`src/rtl/nlp16af_pkg.sv`:
```
// Shared NLP-16AF definitions used by the fetch unit and the decoder.
// Holds the opcode values that set instruction length and the fetch FSM states.
package nlp16af_pkg;

    localparam logic [3:0] OP_PUSH   = 4'hD;
    localparam logic [3:0] OP_POP    = 4'hC;
    localparam logic [3:0] IMM_FIELD = 4'h3;

    typedef enum logic [1:0] {
        F1,
        F2,
        F3,
        HOLD
    } fetch_state_e;

endpackage

```
`src/rtl/nlp16af_inst_len.sv`:
```
// Instruction length classifier. The decoder reuses it, so it is kept separate from the fetch unit.
// A push or pop opcode is a 1-word instruction; an IMM_FIELD in ir2 adds a third word.
module nlp16af_inst_len
    import nlp16af_pkg::*;
(
    input  logic [15:0] ir1_i,
    input  logic [15:0] ir2_i,
    output logic        one_word_o,
    output logic        needs_imm_o
);

    logic unused_bits;

    always_comb begin
        one_word_o  = (ir1_i[15:12] == OP_PUSH) || (ir1_i[15:12] == OP_POP);
        needs_imm_o = (ir2_i[15:12] == IMM_FIELD) || (ir2_i[11:8] == IMM_FIELD);
        unused_bits = ^{ir1_i[11:0], ir2_i[7:0]};
    end

endmodule

```
`src/rtl/nlp16af_fetch_unit.sv`:
```
// NLP-16AF instruction fetch unit. It reads 1-3 words per instruction over req/ack, then
// holds the instruction for the decoder over valid/ready and handles execute-stage redirects.
module nlp16af_fetch_unit
    import nlp16af_pkg::*;
#(
    parameter logic [15:0] RESET_PC = 16'h0000
) (
    input  logic        i_clk,
    input  logic        i_rst,
    output logic        o_mem_req,
    output logic [15:0] o_mem_addr,
    input  logic        i_mem_ack,
    input  logic [15:0] i_mem_rdata,
    output logic        o_valid,
    input  logic        i_ready,
    output logic [15:0] o_ir1,
    output logic [15:0] o_ir2,
    output logic [15:0] o_ir3,
    output logic [1:0]  o_len,
    output logic [15:0] o_pc,
    input  logic        i_redirect,
    input  logic [15:0] i_redirect_pc
);

    fetch_state_e state_q, state_d;
    logic [15:0]  pc_q, pc_d;
    logic [15:0]  pend_pc_q, pend_pc_d;
    logic         pend_q, pend_d;
    logic [15:0]  ir1_q, ir1_d;
    logic [15:0]  ir2_q, ir2_d;
    logic [15:0]  ir3_q, ir3_d;
    logic [1:0]   len_q, len_d;
    logic         one_word;
    logic         needs_imm;

    // Read data is only classified in the state where it is the relevant word.
    nlp16af_inst_len u_inst_len (
        .ir1_i       (i_mem_rdata),
        .ir2_i       (i_mem_rdata),
        .one_word_o  (one_word),
        .needs_imm_o (needs_imm)
    );

    always_comb begin
        state_d   = state_q;
        pc_d      = pc_q;
        pend_pc_d = pend_pc_q;
        pend_d    = pend_q;
        ir1_d     = ir1_q;
        ir2_d     = ir2_q;
        ir3_d     = ir3_q;
        len_d     = len_q;

        if (state_q == HOLD) begin
            if (i_redirect) begin
                pc_d    = i_redirect_pc;
                state_d = F1;
            end else if (i_ready) begin
                pc_d    = pc_q + {14'b0, len_q};
                ir2_d   = 16'h0000;
                ir3_d   = 16'h0000;
                state_d = F1;
            end
        end else if (i_mem_ack) begin
            if (i_redirect || pend_q) begin
                // A redirect seen this cycle is newer than any latched one.
                pc_d    = i_redirect ? i_redirect_pc : pend_pc_q;
                pend_d  = 1'b0;
                state_d = F1;
            end else begin
                unique case (state_q)
                    F1: begin
                        ir1_d = i_mem_rdata;
                        ir2_d = 16'h0000;
                        ir3_d = 16'h0000;
                        if (one_word) begin
                            len_d   = 2'd1;
                            state_d = HOLD;
                        end else begin
                            state_d = F2;
                        end
                    end
                    F2: begin
                        ir2_d = i_mem_rdata;
                        if (needs_imm) begin
                            state_d = F3;
                        end else begin
                            len_d   = 2'd2;
                            state_d = HOLD;
                        end
                    end
                    F3: begin
                        ir3_d   = i_mem_rdata;
                        len_d   = 2'd3;
                        state_d = HOLD;
                    end
                    default: state_d = F1;
                endcase
            end
        end else if (i_redirect) begin
            pend_d    = 1'b1;
            pend_pc_d = i_redirect_pc;
        end
    end

    always_ff @(posedge i_clk) begin
        if (i_rst) begin
            state_q   <= F1;
            pc_q      <= RESET_PC;
            pend_pc_q <= 16'h0000;
            pend_q    <= 1'b0;
            ir1_q     <= 16'h0000;
            ir2_q     <= 16'h0000;
            ir3_q     <= 16'h0000;
            len_q     <= 2'd0;
        end else begin
            state_q   <= state_d;
            pc_q      <= pc_d;
            pend_pc_q <= pend_pc_d;
            pend_q    <= pend_d;
            ir1_q     <= ir1_d;
            ir2_q     <= ir2_d;
            ir3_q     <= ir3_d;
            len_q     <= len_d;
        end
    end

    always_comb begin
        unique case (state_q)
            F2:      o_mem_addr = pc_q + 16'd1;
            F3:      o_mem_addr = pc_q + 16'd2;
            default: o_mem_addr = pc_q;
        endcase
        // Gated by reset so no request is seen while reset is held.
        o_mem_req = (state_q != HOLD) && !i_rst;
        o_valid   = (state_q == HOLD);
        o_ir1     = ir1_q;
        o_ir2     = ir2_q;
        o_ir3     = ir3_q;
        o_len     = len_q;
        o_pc      = pc_q;
    end

endmodule

```
`config.mk`:
```
export PLATFORM = ihp-sg13g2
export DESIGN_NAME = nlp16af_fetch_unit
export DESIGN_NICKNAME = d
export VERILOG_FILES = /design/src/rtl/nlp16af_pkg.sv /design/src/rtl/nlp16af_inst_len.sv /design/src/rtl/nlp16af_fetch_unit.sv
export SDC_FILE = /design/constraint.sdc
export NUM_CORES = 1
export LEC_CHECK = 0
export ABC_AREA = 1
export ABC_CLOCK_PERIOD_IN_PS = 1300
export BUFFER_PORTS_ARGS = -buffer_cell sg13g2_buf_2
export CORE_AREA = 22 22 152 155
export DETAILED_ROUTE_END_ITERATION = 8
export DIE_AREA = 0 0 174 177
export GPL_TIMING_DRIVEN = 0
export PLACE_DENSITY = 0.77
export SYNTH_ARGS = -nofsm -noshare
export SYNTH_HDL_FRONTEND = slang
export SYNTH_SLANG_ARGS = --single-unit
```
`constraint.sdc`:
```
create_clock -name i_clk -period 1.3 [get_ports i_clk]
set_clock_uncertainty 0.2 [all_clocks]
set_input_delay 0.065 -clock i_clk [delete_from_list [all_inputs] [get_ports i_clk]]
set_output_delay 0.065 -clock i_clk [all_outputs]
set_load 0.05 [all_outputs]
```
* After elaboration in Yosys (flattened, before gate mapping)
Cells that the tools add are included.
Storage, ports and cells: bits in registers 85, output and inout bits 84
Operators by class: add/subtract/negate cells 3, eq/ne operators 15, multiplexer cells 31, bitwise operators 3, reductions and logical operators 20
Operator list (number):
- 16-bit two-way mux | 14
- 16-bit case mux with 2 select lines | 3
- 16-bit by 1-bit adder with 16-bit output, second input constant | 1
- 16-bit by 2-bit adder with 16-bit output | 1
- 16-bit by 2-bit adder with 16-bit output, second input constant | 1
- 2-bit two-way mux | 8
- 2-bit case mux with 3 select lines | 2
- 2-bit inequality test, second input constant | 5
- 5-bit AND reduction | 2
- 3-bit nonzero test | 3
- 4-bit by 2-bit equality test with 1-bit output, second input constant | 2
- 4-bit equality test, second input constant | 2
- 3-bit AND reduction | 2
- 6-bit AND reduction | 1
- 2-bit nonzero test | 3
- 2-bit equality test, second input constant | 2
- 1-bit two-way mux | 4
- 2-bit by 1-bit inequality test with 1-bit output, second input constant | 2
- 2-bit AND reduction | 2
- 4-bit AND reduction | 1
- 1-bit logical OR | 3
- 3-bit by 1-bit inequality test with 1-bit output, second input constant | 1
- 1-bit NOT | 3
- 2-bit by 1-bit equality test with 1-bit output, second input constant | 1
- other kinds (3) | 3

* Logic depth before layout (Yosys ltp)
Gate-level depths: netlist of the first run.
depth in word-level cells 7, mapped depth 10

* Modules after synthesis
From an unflattened synthesis of the first run, not the netlist that was laid out.
Unflattened totals: cell total of the unflattened synthesis 547, area total of the unflattened synthesis 8161.7 sq um
Modules (own cells, without submodules):
- nlp16af_fetch_unit | times used 1, cells an instance 536, area an instance 8056.4 sq um, sequential area each 4164.0 sq um
- nlp16af_inst_len | times used 1, cells an instance 11, area an instance 105.2 sq um, sequential area each 0.0 sq um

* Worst setup path after synthesis of the first run
No wires, ideal clock.
kind reg-to-output, start register pc_q[3] (netlist: o_pc[3]), end output port o_mem_addr[11], arrival time 1.374 ns, required time 1.035 ns, setup slack -0.339 ns, cell stages (with the launch flop) 8, buffers on the path 0, cells stage by stage dfrbpq_1 -> nand2_1 -> nor4_1 -> and2_1 -> nand2_1 -> nor2_2 -> nand3_1 -> xnor2_1
Between the ends: longest elaborated chain between the ends 2
RTL lines:
- start: declaration | RTL line nlp16af_fetch_unit.sv:26 | logic [15:0] pc_q, pc_d;
- start signal: assignment | RTL line nlp16af_fetch_unit.sv:118 | pc_q <= pc_d;
- 16-bit by 2-bit adder with 16-bit output / 16-bit by 1-bit adder with 16-bit output (equally long branches) | RTL line nlp16af_fetch_unit.sv:131, nlp16af_fetch_unit.sv:130
- 16-bit case mux with 2 select lines (*) | RTL line nlp16af_fetch_unit.sv:129 | unique case (state_q)
- end: declaration | RTL line nlp16af_fetch_unit.sv:11 | output logic [15:0] o_mem_addr,
Every way passes the cells marked *; elsewhere a longest branch is shown, timed or not.

* Worst setup path after layout of the first run
start register state_q[0], end register pc_q[1] (netlist: o_pc[1])
Between the ends: longest elaborated chain between the ends 3
RTL lines:
- start: declaration | RTL line nlp16af_fetch_unit.sv:25 | fetch_state_e state_q, state_d;
- start signal: assignment | RTL line nlp16af_fetch_unit.sv:117 | state_q <= state_d;
- 2-bit equality test (*) | RTL line nlp16af_fetch_unit.sv:54 | if (state_q == HOLD) begin
- 3-bit by 1-bit inequality test with 1-bit output (no line) / 2-bit nonzero test (equally long branches)
- 3-bit AND reduction (no line)
Marks and branches as above. A chain may end at the register's enable or synchronous reset.

==> results of run 1 <==
flip-flops by register name, summed over array words and instances, names as in the netlist:
signal	flops
o_ir1	16
o_ir3	16
o_len	2
pend_pc_q	16
state_q	2
o_pc	16
o_ir2	16
pend_q	1
synth_stat cells, types with 2 or more instances:
library cell	n	share of area
nor2b_1	10	0.011
dfrbpq_1	85	0.51
nand2_2	7	0.0094
nand2b_1	6	0.0067
nand2_1	59	0.053
and2_1	12	0.013
nand3_1	14	0.016
buf_1	19	0.017
nor2_2	5	0.0067
buf_2	6	0.0067
a22oi_1	38	0.051
inv_2	5	0.0045
buf_4	5	0.0089
nor3_1	3	0.0034
o21ai_1	66	0.074
nor2_1	57	0.051
a21oi_2	2	0.0036
inv_1	41	0.028
nand3b_1	2	0.0031
a21oi_1	67	0.075
xnor2_1	12	0.021
buf_8	3	0.0087
a221oi_1	2	0.0036
report_power, final:
part / internal [mW] / switching (mW)
combinational: 0.437 / 0.590
clock: 0.990 / 0.768
sequential: 3.68 / 0.0528
metrics by stage:
step                      hold WS [ps]  utilization  area, um^2  std cells  setup slack (ps)
after floorplan                 -31.79            -        8911        618            -160.5
after global routing             89.98       0.7604       13040        917            -511.5
after detailed placement         77.21       0.5944       10190        765            -560.7
final                            83.43       0.7604       13040        917            -460.9
after global placement           69.36       0.5821        9981        736            -204.9
after CTS                       -4.371       0.7395       12680        908            -362.9
layout make-up:
class	instances	area [um^2]
multi-input cells	368	3524
plain buffers	31	493.5
fillers	674	4108
tie cells	85	616.9
flip-flops and latches	85	4193
inverters	47	295.7
repair buffers	269	3435
clock buffers	21	420.9
clock inverters	11	59.88
kinds of logic (layout without fill, tap and decap cells):
group,after synthesis,count (layout),share of synthesized area
xor gates and xnor gates,13,13,0.02326
other,1,85,0.0008946
buffers and inverters,80,379,0.07470
and+or+nand+nor,179,179,0.1796
DFF,85,85,0.5133
AOI/OAI and AO/OA,176,176,0.2083
worst paths after layout:
check,endpoint,depth (start not counted),from
worst max-delay path,o_pc[1]$_SDFFE_PP0P_,14,state_q[0]$_SDFFE_PP0P_
worst min-delay path,o_ir1[12]$_SDFFE_PP0P_,2,o_ir1[12]$_SDFFE_PP0P_
worst max register to register,o_pc[1]$_SDFFE_PP0P_,14,state_q[0]$_SDFFE_PP0P_
worst min register to register,o_ir1[12]$_SDFFE_PP0P_,2,o_ir1[12]$_SDFFE_PP0P_
worst max-delay path, delay by kind of cell, from the launching register on:
kind            cells  cell delay (ps)
buf+inv             8              660
compound gates      4              450
flops               1              200
simple gates        2               90
routing by layer:
layer	wire, um	track usage	vias to the layer above	part of all wire
Metal5	0	0	-	0
Metal4	3055	0.007190	2	0.11
Metal3	10780	0.1561	421	0.40
Metal2	13400	0.2988	2610	0.49
Metal1	-	-	2532	-
timing repair:
action | in CTS | in global routing
pin swaps | 35 | 30
hold buffers | 42 | 2
setup buffers | 72 | 18
setup endpoints to repair | 89 | 101
gates resized for setup | 130 | 56
endpoints found under the hold margin | 85 | 9
==> results.yml, run 1 <==
sta:
  period_minus_slack_ps: 1761
  setup-violations-final: 87
  layout_setup_ws_ps: -460.9
  tns_ps: -23050
  fin_crit_sh: 1.355
  relSlewSlack: 0.8824
  rsz0062_at_grt: "yes"
  drv_fanout: 1
  tightest_slew_ps: 294.8
  hold_viol_final: 0
  fmax_mhz: 567.9
  slew_violations: 0
power_and_ir_drop:
  p_total_mw: 6.514
  ir_drop_mv: 25.56
  power_leakage_nw: 389.3
  power_density_nw_per_um2: 499.6
placement:
  portBuffers: 118
  place_congestion: 0.5190
  dp.final_hpwl_mm: 17.14
global_route:
  grt_max_degree: 17
  antenna_found_initial: 0
  grt_pass1_vias: 5326
  grt-ovfl-total: 0
  grt_pass1_wl_mm: 38.23
  grt_usage: 0.1106
route:
  avgRoutedWirePerCell_um: 29.70
  route.detailed.drc: 0
  drt.antenna.violating_nets: 0
  drtPass1Iterations: 4
  num_vias: 5565
  drt_iter0_markers: 400
  wl_mm: 27.24
  vias_per_cell: 6.069
cts:
  htree_levels: 4
  cts_buffers: 17
  clkSinkCount: 85
  clk_path_buf_depth: 2
  clockRootBuffer: "buf_4"
  clk_pin_slew_ps: 40
  cts_tree: "built"
  clock_latency_ps: 340
outcome:
  violations: "max-fanout violations, negative setup slack"
  status: "finished, violations left"
logic_synthesis:
  ys_seq_area_frac: 0.5133
  synthFlopType: "dfrbpq_1"
  syn_inst: 534
  syn_area_um2: 8114
  syn_area_per_cell_um2: 15.19
  synth_seq_cells: 85
  synth.distinct_cells: 31
  yosys_warnings: 1
worst_setup_path:
  r2r_setup_slack_ps: -460
  cpPeakStageDelay_ps: 200
  crit_fanout: 8
  required_ps: 1300
  crit_arrival_ps: 1760
  cpMostUsedCell: "buf_2"
  crit_chain: "buf_2 > nand2_2 > buf_2 > nor2_2 > buf_2 > buf_8 > buf_16 > a21oi_2 > inv_2 > a21oi_2 > buf_8 > buf_16 > o21ai_1 > a21oi_1"
  cp-start-kind: "register"
  end_kind: "register"
  cp_slowest_cell: "dfrbpq_2"
  path_class: "register to register"
cells_and_area:
  layout_commonest_cell: "buf_2"
  antennaDiodeCount: 0
  fin_nets: 941
  final_cell_mix: "124 x buf_2, 85 x tiehi, 75 x buf_1"
  syn2layout_area_growth_pct: 60.69
  drive_gt1_frac: 0.3173
die:
  start_util: 0.4732
  die_x_um: 174
  tap_cells: 0
  core_area_um2: 17150
  die_h_um: 177
  num_rows: 35
  dieArea_um2: 30800
  num_io_pins: 121
worst_hold_path:
  hold_path_class: "register to register"
job:
  max_cap_violations: 0
Note: power is estimated with default switching activity, not from simulation.
==> run 2: changes to the inputs <==
--- a/config.mk
+++ b/config.mk
@@ -8,11 +8,10 @@
 export ABC_AREA = 1
 export ABC_CLOCK_PERIOD_IN_PS = 1300
 export BUFFER_PORTS_ARGS = -buffer_cell sg13g2_buf_2
-export CORE_AREA = 22 22 152 155
+export CORE_AREA = 22 22 188 191
 export DETAILED_ROUTE_END_ITERATION = 8
-export DIE_AREA = 0 0 174 177
+export DIE_AREA = 0 0 210 213
 export GPL_TIMING_DRIVEN = 0
-export PLACE_DENSITY = 0.77
 export SYNTH_ARGS = -nofsm -noshare
 export SYNTH_HDL_FRONTEND = slang
 export SYNTH_SLANG_ARGS = --single-unit
==> run 2 against run 1 <==
Effect of this change: the run still ends with max-fanout violations, negative setup slack unresolved; core utilization fell by 28 points; non-clock buffer count fell by 22; critical path depth up 1; largest power group unchanged.
==> results.yml, run 2 (synthesis gave the netlist of run 1 again) <==
placement:
  placed_area_um2: 10190
  dp.final_hpwl_mm: 18.10
  dp.cells: 765
  pre_cts_ws_ps: -577.4
  place_congestion: 0.4947
  portBuffers: 118
die:
  tap_cells: 0
  dieArea_um2: 44730
  num_io_pins: 121
  num_rows: 44
  start_util: 0.2946
  die_x_um: 210
  core_area_um2: 27540
  die_h_um: 213
global_route:
  grt_max_degree: 17
  grt-ovfl-total: 0
  grt_usage: 0.07224
  antenna_found_initial: 0
  grt_pass1_vias: 4932
  grt_pass1_wl_mm: 35.55
route:
  drt.antenna.violating_nets: 0
  drt_iter0_markers: 256
  route.detailed.drc: 0
  wl_mm: 24.47
  avgRoutedWirePerCell_um: 27.34
  vias_per_cell: 5.546
  num_vias: 4964
  drtPass1Iterations: 5
job:
  max_cap_violations: 0
cells_and_area:
  final_cell_mix: "120 x buf_2, 85 x tiehi, 68 x dfrbpq_1"
  fin_util: 0.4810
  antennaDiodeCount: 0
  final_area_um2: 13250
  drive_gt1_frac: 0.3218
  fin_nets: 919
  fin_cells: 895
  layout_commonest_cell: "buf_2"
  syn2layout_area_growth_pct: 63.28
sta:
  fin_crit_sh: 1.298
  hold_viol_final: 0
  fmax_mhz: 592.6
  rsz0062_at_grt: "yes"
  tns_ps: -19160
  timing.hold.ws_ps: 23.61
  drv_fanout: 1
  tightest_slew_ps: 257.5
  relSlewSlack: 0.8973
  slew_violations: 0
  period_minus_slack_ps: 1687
  setup-violations-final: 78
  layout_setup_ws_ps: -387.5
worst_setup_path:
  path_class: "register to register"
  ff2ff_path_depth: 15
  cpMostUsedCell: "buf_1"
  r2r_setup_slack_ps: -390
  required_ps: 1280
  cpLargestDelayFamily: "buffers and inverters"
  cp-start-kind: "register"
  critPathBufInv: 8
  cpPeakStageDelay_ps: 220
  cp_slowest_cell: "dfrbpq_2"
  reg2reg_to: "o_pc[8]$_SDFFE_PP0P_"
  crit_path_end: "o_pc[8]$_SDFFE_PP0P_"
  reg2reg_from: "state_q[0]$_SDFFE_PP0P_"
  startpoint: "state_q[0]$_SDFFE_PP0P_"
  crit_chain: "buf_1 > nand2_2 > nor2_2 > buf_1 > buf_1 > buf_2 > buf_8 > a21oi_2 > inv_2 > a21oi_2 > buf_8 > buf_16 > o21ai_1 > nand2_1 > a21oi_1"
  critical_path_depth: 15
  end_kind: "register"
  crit_fanout: 8
  crit_arrival_ps: 1670
cts:
  clk_pin_slew_ps: 30
  clockRootBuffer: "buf_8"
  clkSinkCount: 85
  htree_levels: 4
  cts_buffers: 17
  cts_tree: "built"
  clk_path_buf_depth: 2
  clock_latency_ps: 310
power_and_ir_drop:
  p_total_mw: 7.523
  ir_drop_mv: 19.08
  power_density_nw_per_um2: 567.8
  power_leakage_nw: 1014
outcome:
  violations: "max-fanout violations, negative setup slack"
  status: "finished, violations left"
worst_hold_path:
  hold_path_class: "primary input to register"
-- run 2: cell count changes in the layout (fill, tap and decap cells not counted), moves of 4 or more --
cell / delta
a21oi_2: +8
buf_16: +19
buf_1: -13
a21oi_1: -8
buf_2: -4
buf_8: -22
-- run 2: report_power, final --
| group | switching (mW) | internal, mW |
|---|---|---|
| clock network | 0.901 | 1.90 |
| logic | 0.556 | 0.425 |
| registers | 0.0527 | 3.69 |
-- run 2: worst register-to-register path, stage by stage, from the launching register on --
cell	delay, ps
dfrbpq_2	220
buf_1	90
nand2_2	70
nor2_2	100
buf_1	100
buf_1	70
buf_2	80
buf_8	90
a21oi_2	70
inv_2	50
a21oi_2	60
buf_8	110
buf_16	70
o21ai_1	50
nand2_1	70
a21oi_1	60
-- run 2: worst min-delay path by stage --
stage	start	endpoint	slack, ps	depth (start not counted)
2_1_floorplan	i_mem_rdata[10]	o_ir3[10]$_SDFFE_PP0P_	-30	2
3_3_place_gp	o_ir1[5]$_SDFFE_PP0P_	o_ir1[5]$_SDFFE_PP0P_	80	2
3_5_place_dp	o_ir1[11]$_SDFFE_PP0P_	o_ir1[11]$_SDFFE_PP0P_	80	2
4_1_cts	i_redirect	o_pc[11]$_SDFFE_PP0P_	6	6
5_1_grt	i_redirect	o_pc[11]$_SDFFE_PP0P_	20	6
6_report	i_redirect	o_pc[11]$_SDFFE_PP0P_	20	6
-- run 2: area by class of cell --
class                   count  area [um^2]
inverters                  47        299.4
fillers                  1584        14290
plain buffers              33        555.2
tie cells                  85        616.9
clock inverters            11        59.88
repair buffers            245         3195
multi-input cells         368         3549
flip-flops and latches     85         4195
clock buffers              21        778.4
-- run 2: repair_timing --
item	CTS	global route
hold endpoints to repair	84	10
setup buffers	68	19
hold buffers	40	1
endpoints found under the setup margin	87	98
resized for setup	143	44
pin swaps	30	18
-- run 2: layer usage --
layer | vias up | GRT usage | wire (um)
Metal4 | 0 | 0.004117 | 1269
Metal2 | 2278 | 0.1915 | 13430
Metal5 | - | 0 | 0
Metal1 | 2506 | - | -
Metal3 | 180 | 0.1046 | 9765
